==> config.mk <==
export PLATFORM = ihp-sg13g2
export DESIGN_NAME = alu_cmd_ctrl
export DESIGN_NICKNAME = d
export VERILOG_FILES = /design/src/rtl/alu_cmd_ctrl.sv
export SDC_FILE = /design/constraint.sdc
export NUM_CORES = 1
export LEC_CHECK = 0
export BUFFER_PORTS_ARGS = -buffer_cell sg13g2_buf_2
export CELL_PAD_IN_SITES_DETAIL_PLACEMENT = 1
export CELL_PAD_IN_SITES_GLOBAL_PLACEMENT = 1
export CORE_ASPECT_RATIO = 0.6
export CORE_MARGIN = 17
export CORE_UTILIZATION = 40
export CTS_BUF_LIST = sg13g2_buf_4 sg13g2_buf_8 sg13g2_buf_16
export DETAILED_ROUTE_END_ITERATION = 10
export HOLD_SLACK_MARGIN = 0.03
export PLACE_DENSITY_LB_ADDON = 0.25
export SYNTH_ARGS = -nofsm -noshare
export SYNTH_HDL_FRONTEND = slang
export SYNTH_SLANG_ARGS = --single-unit
==> constraint.sdc <==
create_clock -name CLK -period 3.1 [get_ports CLK]
set_input_delay 0.62 -clock CLK [delete_from_list [all_inputs] [get_ports CLK]]
set_output_delay 0.62 -clock CLK [all_outputs]
set_load 0.05 [all_outputs]
==> src/rtl/alu_cmd_ctrl.sv <==
// alu_cmd_ctrl: valid/ready command front-end that issues one op to an ALU unit and returns its result or a timeout.
module alu_cmd_ctrl #(
  parameter int Op_Width       = 16,
  parameter int Timeout_Cycles = 8,
  parameter int Cnt_Width      = 4
) (
  input  logic                CLK,
  input  logic                RST,
  input  logic                Cmd_Valid,
  output logic                Cmd_Ready,
  input  logic [Op_Width-1:0] Cmd_A,
  input  logic [Op_Width-1:0] Cmd_B,
  input  logic [3:0]          Cmd_Fun,
  output logic [Op_Width-1:0] A,
  output logic [Op_Width-1:0] B,
  output logic [1:0]          ALU_FUN,
  output logic                Arith_En,
  output logic                Logic_En,
  output logic                Cmp_En,
  output logic                Shift_En,
  input  logic [Op_Width-1:0] Arith_Out,
  input  logic [Op_Width-1:0] Logic_Out,
  input  logic [Op_Width-1:0] Cmp_Out,
  input  logic [Op_Width-1:0] Shift_Out,
  input  logic                Arith_Flag,
  input  logic                Logic_Flag,
  input  logic                Cmp_Flag,
  input  logic                Shift_Flag,
  output logic [Op_Width-1:0] Res_Out,
  output logic                Res_Valid,
  input  logic                Res_Ready,
  output logic                Timeout_Err
);
  typedef enum logic [1:0] {IDLE, ISSUE, WAIT, HOLD} state_t;
  state_t state, next;
  logic [1:0] sel;
  logic [Cnt_Width-1:0] cnt;
  logic flag, expired;
  logic [Op_Width-1:0] out;
  logic [3:0] en;
  always_ff @(posedge CLK or posedge RST)
    if (RST) state <= IDLE;
    else state <= next;
  always_comb begin
    flag = sel == 2'd0 ? Arith_Flag : sel == 2'd1 ? Logic_Flag : sel == 2'd2 ? Cmp_Flag : Shift_Flag;
    out = sel == 2'd0 ? Arith_Out : sel == 2'd1 ? Logic_Out : sel == 2'd2 ? Cmp_Out : Shift_Out;
    expired = cnt == Cnt_Width'(Timeout_Cycles - 1);
    en = (state == ISSUE || state == WAIT) ? 4'b0001 << sel : 4'b0000;
    Cmd_Ready = state == IDLE;
    Res_Valid = state == HOLD;
    next = state;
    case (state)
      IDLE:  next = Cmd_Valid ? ISSUE : IDLE;
      ISSUE: next = WAIT;
      WAIT:  next = (flag || expired) ? HOLD : WAIT;
      HOLD:  next = Res_Ready ? IDLE : HOLD;
      default: next = IDLE;
    endcase
  end
  assign {Shift_En, Cmp_En, Logic_En, Arith_En} = en;
  always_ff @(posedge CLK or posedge RST)
    if (RST) begin
      A <= '0;
      B <= '0;
      ALU_FUN <= '0;
      sel <= '0;
      cnt <= '0;
      Res_Out <= '0;
      Timeout_Err <= 1'b0;
    end else begin
      if (state == IDLE && Cmd_Valid) begin
        A <= Cmd_A;
        B <= Cmd_B;
        ALU_FUN <= Cmd_Fun[1:0];
        sel <= Cmd_Fun[3:2];
      end
      if (state == ISSUE) cnt <= '0;
      if (state == WAIT) begin
        if (flag) begin
          Res_Out <= out;
          Timeout_Err <= 1'b0;
        end else if (expired) begin
          Res_Out <= '0;
          Timeout_Err <= 1'b1;
        end else cnt <= cnt + 1'b1;
      end
    end
endmodule

==> results of run 1 <==
layout by cell type (no fill, tap or decap), types with 2 or more instances in the layout:
cell type	synthesis	routed
nor2_1	2	2
nand2_1	8	8
buf_1	3	26
or2_1	2	2
and2_1	5	5
a21oi_1	4	4
nand2b_1	5	5
mux4_1	17	17
nand3_1	16	16
dfrbpq_1	59	59
inv_1	20	25
buf_2	6	164
buf_16	0	16
o21ai_1	21	21
mux2_1	37	37
nand3b_1	2	2
power by group:
group,total [µW],internal [µW],switching (µW)
sequential,1690,1540,148
combinational,1670,674,997
clock,1050,774,280
total,4410,2990,1420
worst min-delay path by stage:
stage                       endpoint  slack, ns  cells after the start
after global placement    Res_Out[5]       0.28                      2
after CTS                 Res_Out[4]       0.29                      2
after detailed placement  Res_Out[4]       0.28                      2
after global routing      Res_Out[2]       0.30                      2
final                     Res_Out[2]       0.29                      2
after floorplan               cnt[3]       0.27                      2
flip-flops by register name, indices dropped and copies added (netlist names):
register     cells
A               16
B               16
Res_Out         16
cnt              4
ALU_FUN          2
sel              2
state            2
Timeout_Err      1
metal layers:
metal   vias to the layer above  routed length [µm]  GRT usage
Metal5                        -                   0          0
Metal4                        0                  44          0
Metal3                       10                5580      0.125
Metal2                     1064                7340      0.211
Metal1                     1225                   -          -
synth_stat cells:
library cell / number / share of area
dfrbpq_1: 59 / 0.56
mux2_1: 37 / 0.13
o21ai_1: 21 / 0.037
inv_1: 20 / 0.021
mux4_1: 17 / 0.13
nand3_1: 16 / 0.028
nand2_1: 8 / 0.011
buf_2: 6 / 0.011
and2_1: 5 / 0.0088
buf_8: 5 / 0.023
nand2b_1: 5 / 0.0088
a21oi_1: 4 / 0.0070
buf_1: 3 / 0.0042
buf_4: 2 / 0.0056
nand3b_1: 2 / 0.0049
nor2_1: 2 / 0.0028
or2_1: 2 / 0.0035
a221oi_1: 1 / 0.0028
and3_1: 1 / 0.0025
nor2_2: 1 / 0.0021
nor2b_1: 1 / 0.0018
worst max-delay path, delay by kind of cell (launching register included):
family / cells / cell delay, ns
AOI/OAI and AO/OA: 1 / 0.16
DFF: 1 / 0.19
buffers and inverters: 2 / 0.29
and+or+nand+nor: 2 / 0.32
area by class of cell:
type	count	area [µm²]
inverters	20	109
clock inverters	5	27.2
flip-flops and latches	59	2890
clock buffers	17	749
multi-input cells	123	1950
repair buffers	190	1680
fillers	733	4780
through the flow:
step	instance area [µm²]	instances	hold WS, ns
2_1_floorplan	5170	218	0.267
3_3_place_gp	6620	392	0.276
3_5_place_dp	6620	392	0.280
4_1_cts	7400	414	0.287
5_1_grt	7400	414	0.300
6_report	7400	414	0.286
cell families (layout without fill, tap and decap cells):
group                  count (synthesis)  count (layout)  synth area share
buffers and inverters                 36             232            0.0643
multiplexers                          54              54             0.255
flip-flops                            59              59             0.559
AO/OA/AOI/OAI                         26              26            0.0467
AND/OR/NAND/NOR                       43              43            0.0744
==> metrics, run 1 <==
total detailed-routing wirelength 13000 µm; Cells after Synth 218; Reg2Reg Setup Slack 1.57 ns; end of the worst register-to-register path Res_Out[12]; Setup Crit Path Kind reg -> out; WL/cell 31.3 µm; DP HPWL 10600 µm; Worst Reg-to-Reg Cells 7; Final Hold Vio Count 0; share of cells above drive strength 1 0.440; Slowest Stage Delay on Critical Path 0.19 ns; Setup Buffers After CTS 0; fin. max-slew vios 0; worst r2r src sel[1]; Seq/Total Area, Yosys 0.559; Worst Setup EP Arith_En; post-synth cell types 21; final setup TNS 0 ns; max_slew headroom 0.853; CP Launch Point state[1]; status finished with violations; total power 4410 µW; master of the slowest instance on the critical path dfrbpq_1; final setup fails 0; final period utilization 0.603; post-synth design cell area 5170 µm²; num rows 22; tap cell count 0; Max VDD drop 5080 µV; RSZ-0062 raised after global routing no; Buffers on Ports 164; CTS tree done; Max H-tree Level 4; Hold WC Path Type reg -> reg; cell leakage power 0.327 µW; post-cts resize count 0; largest net degree at the start of global routing 17; core area 12200 µm²; CP Cell Sequence buf_1 -> nand2b_1 -> a21oi_1 -> nor2b_1 -> buf_2; die boundary width 181 µm; Syn Area/Cell 23.7 µm²; failing checks max-fanout violations; Root Driver buf_8; CTS Sinks 59; total grt overflow 0; Critical Path End Type output port; skew final 0.00387 ns; max-fanout violation count 1; initial antenna violation count 0; vias in the first global route 2655; Max clock buf depth 2; CTS Buf Count 17; Synth Register Bits 59; Slew @ Worst Pin 0.369 ns; Via Count 2299; Die Y-Extent 122 µm; first-pass GRT wire length 19400 µm; Inserted Diodes 0; worst path required time 2.48 ns; WP data arrival 1.25 ns; placer's final routability congestion estimate 0.571; IO Pins 165; clk slew on worst S/H paths 0.03 ns; Initial Util 0.424; minimum clock period 1.87 ns; Peak Freq 0.535 GHz; Clock Latency Late Sink 0.29 ns; Total Routing Usage GR 0.0807; initial drt markers 75; final worst setup slack 1.23 ns; Max Cap Violations 0; DIE AREA 22100 µm²; Syn-to-layout area delta 43.2%; final antenna-violating net count 0; Vias/cell 5.55; Worst setup SP type flip-flop; Post-Place Setup Slack 1.20 ns; DR pass1 iterations 4; nets 519; post-synth net total 326; drc violations 0; Yosys warnings 1; post-layout util 0.608; worst hold start Res_Out[2]; Pwr Density 597 nW/µm²; critical path fanouts, max 6; Hold Buf Count CTS 0
Note: power is estimated with default switching activity, not from simulation.
==> run 2: changes to the inputs <==
--- a/config.mk
+++ b/config.mk
@@ -10,7 +10,7 @@
 export CELL_PAD_IN_SITES_GLOBAL_PLACEMENT = 1
 export CORE_ASPECT_RATIO = 0.6
 export CORE_MARGIN = 17
-export CORE_UTILIZATION = 40
+export CORE_UTILIZATION = 37
 export CTS_BUF_LIST = sg13g2_buf_4 sg13g2_buf_8 sg13g2_buf_16
 export DETAILED_ROUTE_END_ITERATION = 10
 export HOLD_SLACK_MARGIN = 0.03
==> constraint.sdc (replaced) <==
create_clock -name CLK -period 1.8 [get_ports CLK]
set_input_delay 0.36 -clock CLK [delete_from_list [all_inputs] [get_ports CLK]]
set_output_delay 0.36 -clock CLK [all_outputs]
set_load 0.05 [all_outputs]
==> metrics, run 2 (same netlist as run 1, synthesis figures left out) <==
Slew @ Worst Pin 0.341 ns (was 0.369 ns); DR pass1 iterations 4 (unchanged); Hold Buf Count CTS 0 (unchanged); Critical Path End Type output port (unchanged); most common cell after layout, fill and taps aside buf_2 (unchanged); largest net degree at the start of global routing 17 (unchanged); CTS tree done (unchanged); Hold WC Path Type in -> reg (was reg -> reg); worst path required time 1.44 ns (was 2.48 ns); post-cts resize count 0 (unchanged); most frequent cells in the layout buf_2 (169), dfrbpq_1 (59), mux2_1 (37), inv_1 (25), buf_1 (25) (was buf_2 (164), dfrbpq_1 (59), mux2_1 (37), buf_1 (26), inv_1 (25)); Initial Util 0.391 (was 0.424); Buffers on Ports 164 (unchanged); Peak Freq 0.642 GHz; fin. max-slew vios 0 (unchanged); max-fanout violation count 1 (unchanged); cell leakage power 0.391 µW (was 0.327 µW); fillcell total 823 (was 733); final antenna-violating net count 0 (unchanged); Max VDD drop 8650 µV (was 5080 µV); failing checks max-fanout violations (unchanged); critical path fanouts, max 8 (was 6); share of cells above drive strength 1 0.447 (was 0.440); clk slew on worst S/H paths 0.03 ns (about the same); CTS Sinks 59 (unchanged); Final Hold Vio Count 0 (unchanged); Worst Reg-to-Reg Cells 5 (was 7); num rows 23 (was 22); Hold Path Cell Cnt 2 (unchanged); Syn-to-layout area delta 43.9% (was 43.2%); DIE AREA 23400 µm² (was 22100 µm²); total power 7620 µW (was 4410 µW); status finished with violations (unchanged); Setup Buffers After CTS 0 (unchanged); placer's final routability congestion estimate 0.576 (was 0.571); final setup fails 0 (unchanged); total grt overflow 0 (unchanged); RSZ-0062 raised after global routing no (unchanged); drc violations 0 (unchanged); final setup TNS 0 ns (unchanged); WL/cell 31.6 µm (was 31.3 µm); die boundary width 187 µm (was 181 µm); max_slew headroom 0.864 (was 0.853); Multi-input gate area 1950 µm² (unchanged); Max Cap Violations 0 (unchanged); Pwr Density 1020 nW/µm² (was 597 nW/µm²); initial drt markers 111 (was 75); Vias/cell 5.57 (was 5.55); biggest regs A x16, B x16, Res_Out x16 (unchanged); total detailed-routing wirelength 13200 µm (was 13000 µm); first-pass GRT wire length 19600 µm (was 19400 µm); WP data arrival 1.20 ns (was 1.25 ns); final period utilization 0.865; Max H-tree Level 4 (unchanged); vias in the first global route 2707 (was 2655); nets 523 (was 519); core area 13200 µm² (was 12200 µm²); Inserted Diodes 0 (unchanged); FF/Latch Area 2890 µm² (unchanged); Die Y-Extent 126 µm (was 122 µm); Total Routing Usage GR 0.0756 (was 0.0807); skew final 0.00432 ns (was 0.00387 ns); Max clock buf depth 2 (unchanged); tap cell count 0 (unchanged); Root Driver buf_8 (unchanged); minimum clock period 1.56 ns; Clock Latency Late Sink 0.29 ns (about the same); initial antenna violation count 0 (unchanged); Setup Crit Path Kind reg -> out (unchanged); DP HPWL 10900 µm (was 10600 µm); CTS Buf Count 17 (unchanged); Worst setup SP type flip-flop (unchanged); IO Pins 165 (unchanged); Via Count 2327 (was 2299)
## run 2: metrics by stage
| stage | hold slack (ns) | area, µm² | std cells | utilization | setup slack [ns] |
|---|---|---|---|---|---|
| after CTS | 0.223 | 7440 | 418 | 0.562 | 0.209 |
| after detailed placement | 0.281 | 6660 | 396 | 0.503 | 0.381 |
| after floorplan | 0.267 | 5170 | 218 | - | 0.197 |
| after global routing | 0.220 | 7440 | 418 | 0.562 | 0.145 |
| final | 0.228 | 7440 | 418 | 0.562 | 0.242 |
| after global placement | 0.277 | 6660 | 396 | 0.503 | 0.425 |
## run 2: layout make-up
type | count | area share
inverters | 20 | 0.0146
repair buffers | 194 | 0.231
clock inverters | 5 | 0.00366
multi-input cells | 123 | 0.262
flip-flops and latches | 59 | 0.389
clock buffers | 17 | 0.101
## run 2: worst paths after layout
check	end	slack (ns)	start
max reg2reg	B[13]	0.48	state[0]
min reg2reg	Res_Out[7]	0.29	Res_Out[7]
min	state[1]	0.23	Res_Ready
min in group asynchronous	B[1]	0.44	RST
max	Arith_En	0.24	sel[0]
max in group asynchronous	Res_Out[15]	0.91	RST
## run 2: where the power goes
group	switching, µW	total (µW)	internal (µW)
combinational	1740	2920	1170
sequential	231	2880	2650
clock	485	1820	1330
## run 2: per-layer routing
layer / vias to the layer above / part of all wire / wire (µm) / global-route usage
Metal4: 0 / 0.012 / 155 / 0.00172
Metal5: - / 0 / 0 / 0
Metal2: 1063 / 0.53 / 6940 / 0.181
Metal3: 23 / 0.46 / 6100 / 0.125
Metal1: 1241 / - / - / -
## run 2: worst max-delay path, stage by stage, from the launching register on
cell and delay [ns]:
dfrbpq_1 0.24, buf_1 0.32, a21oi_1 0.10, nor2b_1 0.10, buf_2 0.14
==> run 3: changes to the inputs <==
--- a/config.mk
+++ b/config.mk
@@ -14,6 +14,7 @@
 export CTS_BUF_LIST = sg13g2_buf_4 sg13g2_buf_8 sg13g2_buf_16
 export DETAILED_ROUTE_END_ITERATION = 10
 export HOLD_SLACK_MARGIN = 0.03
+export MAX_ROUTING_LAYER = Metal4
 export PLACE_DENSITY_LB_ADDON = 0.25
 export SYNTH_ARGS = -nofsm -noshare
 export SYNTH_HDL_FRONTEND = slang
==> metrics, run 3 (same netlist as run 1, synthesis figures left out) <==
DP Area 6660 µm² (unchanged); Pwr Density 1020 nW/µm² (about the same); placer's final routability congestion estimate 0.722 (was 0.576); WL/cell 31.7 µm (was 31.6 µm); Sw Ratio 0.323 (about the same); internal power 5160 µW (about the same); nets 523 (unchanged); Clock Latency Late Sink 0.29 ns (about the same); drc violations 0 (unchanged); worst r2r src state[0] (unchanged); RSZ-0062 raised after global routing no (unchanged); Max H-tree Level 4 (unchanged); Max clock buf depth 2 (unchanged); clock power share 0.238 (was 0.239); final antenna-violating net count 0 (unchanged); Finished Cell Area 7440 µm² (unchanged); share of cells above drive strength 1 0.447 (unchanged); CTS Buf Count 17 (unchanged); skew final 0.00346 ns (was 0.00432 ns); combinational share of power 0.383 (about the same); Setup Crit Path Kind reg -> out (unchanged); Max Cap Violations 0 (unchanged); DP HPWL 10900 µm (unchanged); critical path fanouts, max 8 (unchanged); Flop pwr share 0.379 (about the same); max_slew headroom 0.864 (about the same); initial drt markers 94 (was 111); Critical Path End Type output port (unchanged); Via Count 2328 (was 2327); Hold Buf Count CTS 0 (unchanged); biggest regs A x16, B x16, Res_Out x16 (unchanged); fillcell total 823 (unchanged); final setup TNS 0 ns (unchanged); Metal4 wire len 114 µm (was 155 µm); wl on Metal2 7040 µm (was 6940 µm); net switching power 2460 µW (about the same); Total Routing Usage GR 0.105 (was 0.0756); post-cts resize count 0 (unchanged); Slew @ Worst Pin 0.340 ns (was 0.341 ns); largest net degree at the start of global routing 17 (unchanged); Initial Util 0.391 (unchanged); DR WL Metal3 6080 µm (was 6100 µm); initial antenna violation count 0 (unchanged); Peak Freq 0.643 GHz (was 0.642 GHz); DIE AREA 23400 µm² (unchanged); die boundary width 187 µm (unchanged); Inserted Diodes 0 (unchanged); clk slew on worst S/H paths 0.03 ns (about the same); total detailed-routing wirelength 13200 µm (about the same); IO Pins 165 (unchanged); most frequent cells in the layout buf_2 (169), dfrbpq_1 (59), mux2_1 (37), inv_1 (25), buf_1 (25) (unchanged); Max VDD drop 8640 µV (was 8650 µV); num rows 23 (unchanged); Setup Buffers After CTS 0 (unchanged); fin. max-slew vios 0 (unchanged); max-fanout violation count 1 (unchanged); WP data arrival 1.20 ns (about the same); Vias/cell 5.57 (about the same); Worst setup SP type flip-flop (unchanged); Post-Place Setup Slack 0.381 ns (unchanged); vias in the first global route 2738 (was 2707); CTS Sinks 59 (unchanged); first-pass GRT wire length 19700 µm (was 19600 µm); core area 13200 µm² (unchanged); final setup fails 0 (unchanged); minimum clock period 1.56 ns (about the same); DR pass1 iterations 4 (unchanged); worst hold start Res_Ready (unchanged); failing checks max-fanout violations (unchanged); final worst setup slack 0.244 ns (was 0.242 ns); tap cell count 0 (unchanged); Hold WC Path Type in -> reg (unchanged); status finished with violations (unchanged); CTS tree done (unchanged); Buffers on Ports 164 (unchanged); Final Hold Vio Count 0 (unchanged); Root Driver buf_8 (unchanged); final period utilization 0.864 (was 0.865); Syn-to-layout area delta 43.9% (unchanged); most common cell after layout, fill and taps aside buf_2 (unchanged); total grt overflow 0 (unchanged); cell leakage power 0.391 µW (unchanged); Die Y-Extent 126 µm (unchanged); worst path required time 1.44 ns (about the same); CP Launch Point sel[0] (unchanged)
-- run 3: cell counts in the layout (fill, tap and decap cells not counted) --
No cell type changed its count.
-- run 3: through the flow --
stage                util  std cells  hold WS [ns]  power, µW
finish              0.562        418         0.225       7620
global placement    0.503        396         0.277       5790
CTS                 0.562        418         0.223       7700
global route        0.562        418         0.219       7970
floorplan               -        218         0.267       5100
detailed placement  0.503        396         0.281       5850
-- run 3: routing by layer --
metal	GRT usage	part of all wire	up-vias
Metal2	0.183	0.53	1077
Metal1	-	-	1238
Metal3	0.125	0.46	13
Metal4	0.00172	0.0086	0
Metal5	-	0	-
-- run 3: cell type report --
cell class	count	area, µm²	area share
Inverter	20	109	0.0146
Clock buffer	17	749	0.101
Multi-Input combinational cell	123	1950	0.262
Sequential cell	59	2890	0.389
Timing Repair Buffer	194	1710	0.231
Clock inverter	5	27.2	0.00366
-- run 3: worst paths after layout --
check	end	slack, ns	cells past startpoint
worst min register to register	Res_Out[11]	0.29	2
min in group asynchronous	B[1]	0.45	2
worst max-delay path	Arith_En	0.24	4
max in group asynchronous	B[15]	0.89	4
worst min-delay path	state[1]	0.23	2
worst max register to register	B[12]	0.48	5
-- run 3: power groups by stage --
stage | Clock [µW] | Sequential, µW | Combinational [µW]
after floorplan | 0 | 3740 | 1350
after global placement | 0 | 2890 | 2900
after detailed placement | 0 | 2900 | 2950
after CTS | 1840 | 2900 | 2960
after global routing | 1900 | 2940 | 3120
final | 1820 | 2880 | 2920
-- run 3: critical path: stages (launching register included) --
cell and delay [ns]:
dfrbpq_1 0.24, buf_1 0.32, a21oi_1 0.10, nor2b_1 0.10, buf_2 0.14
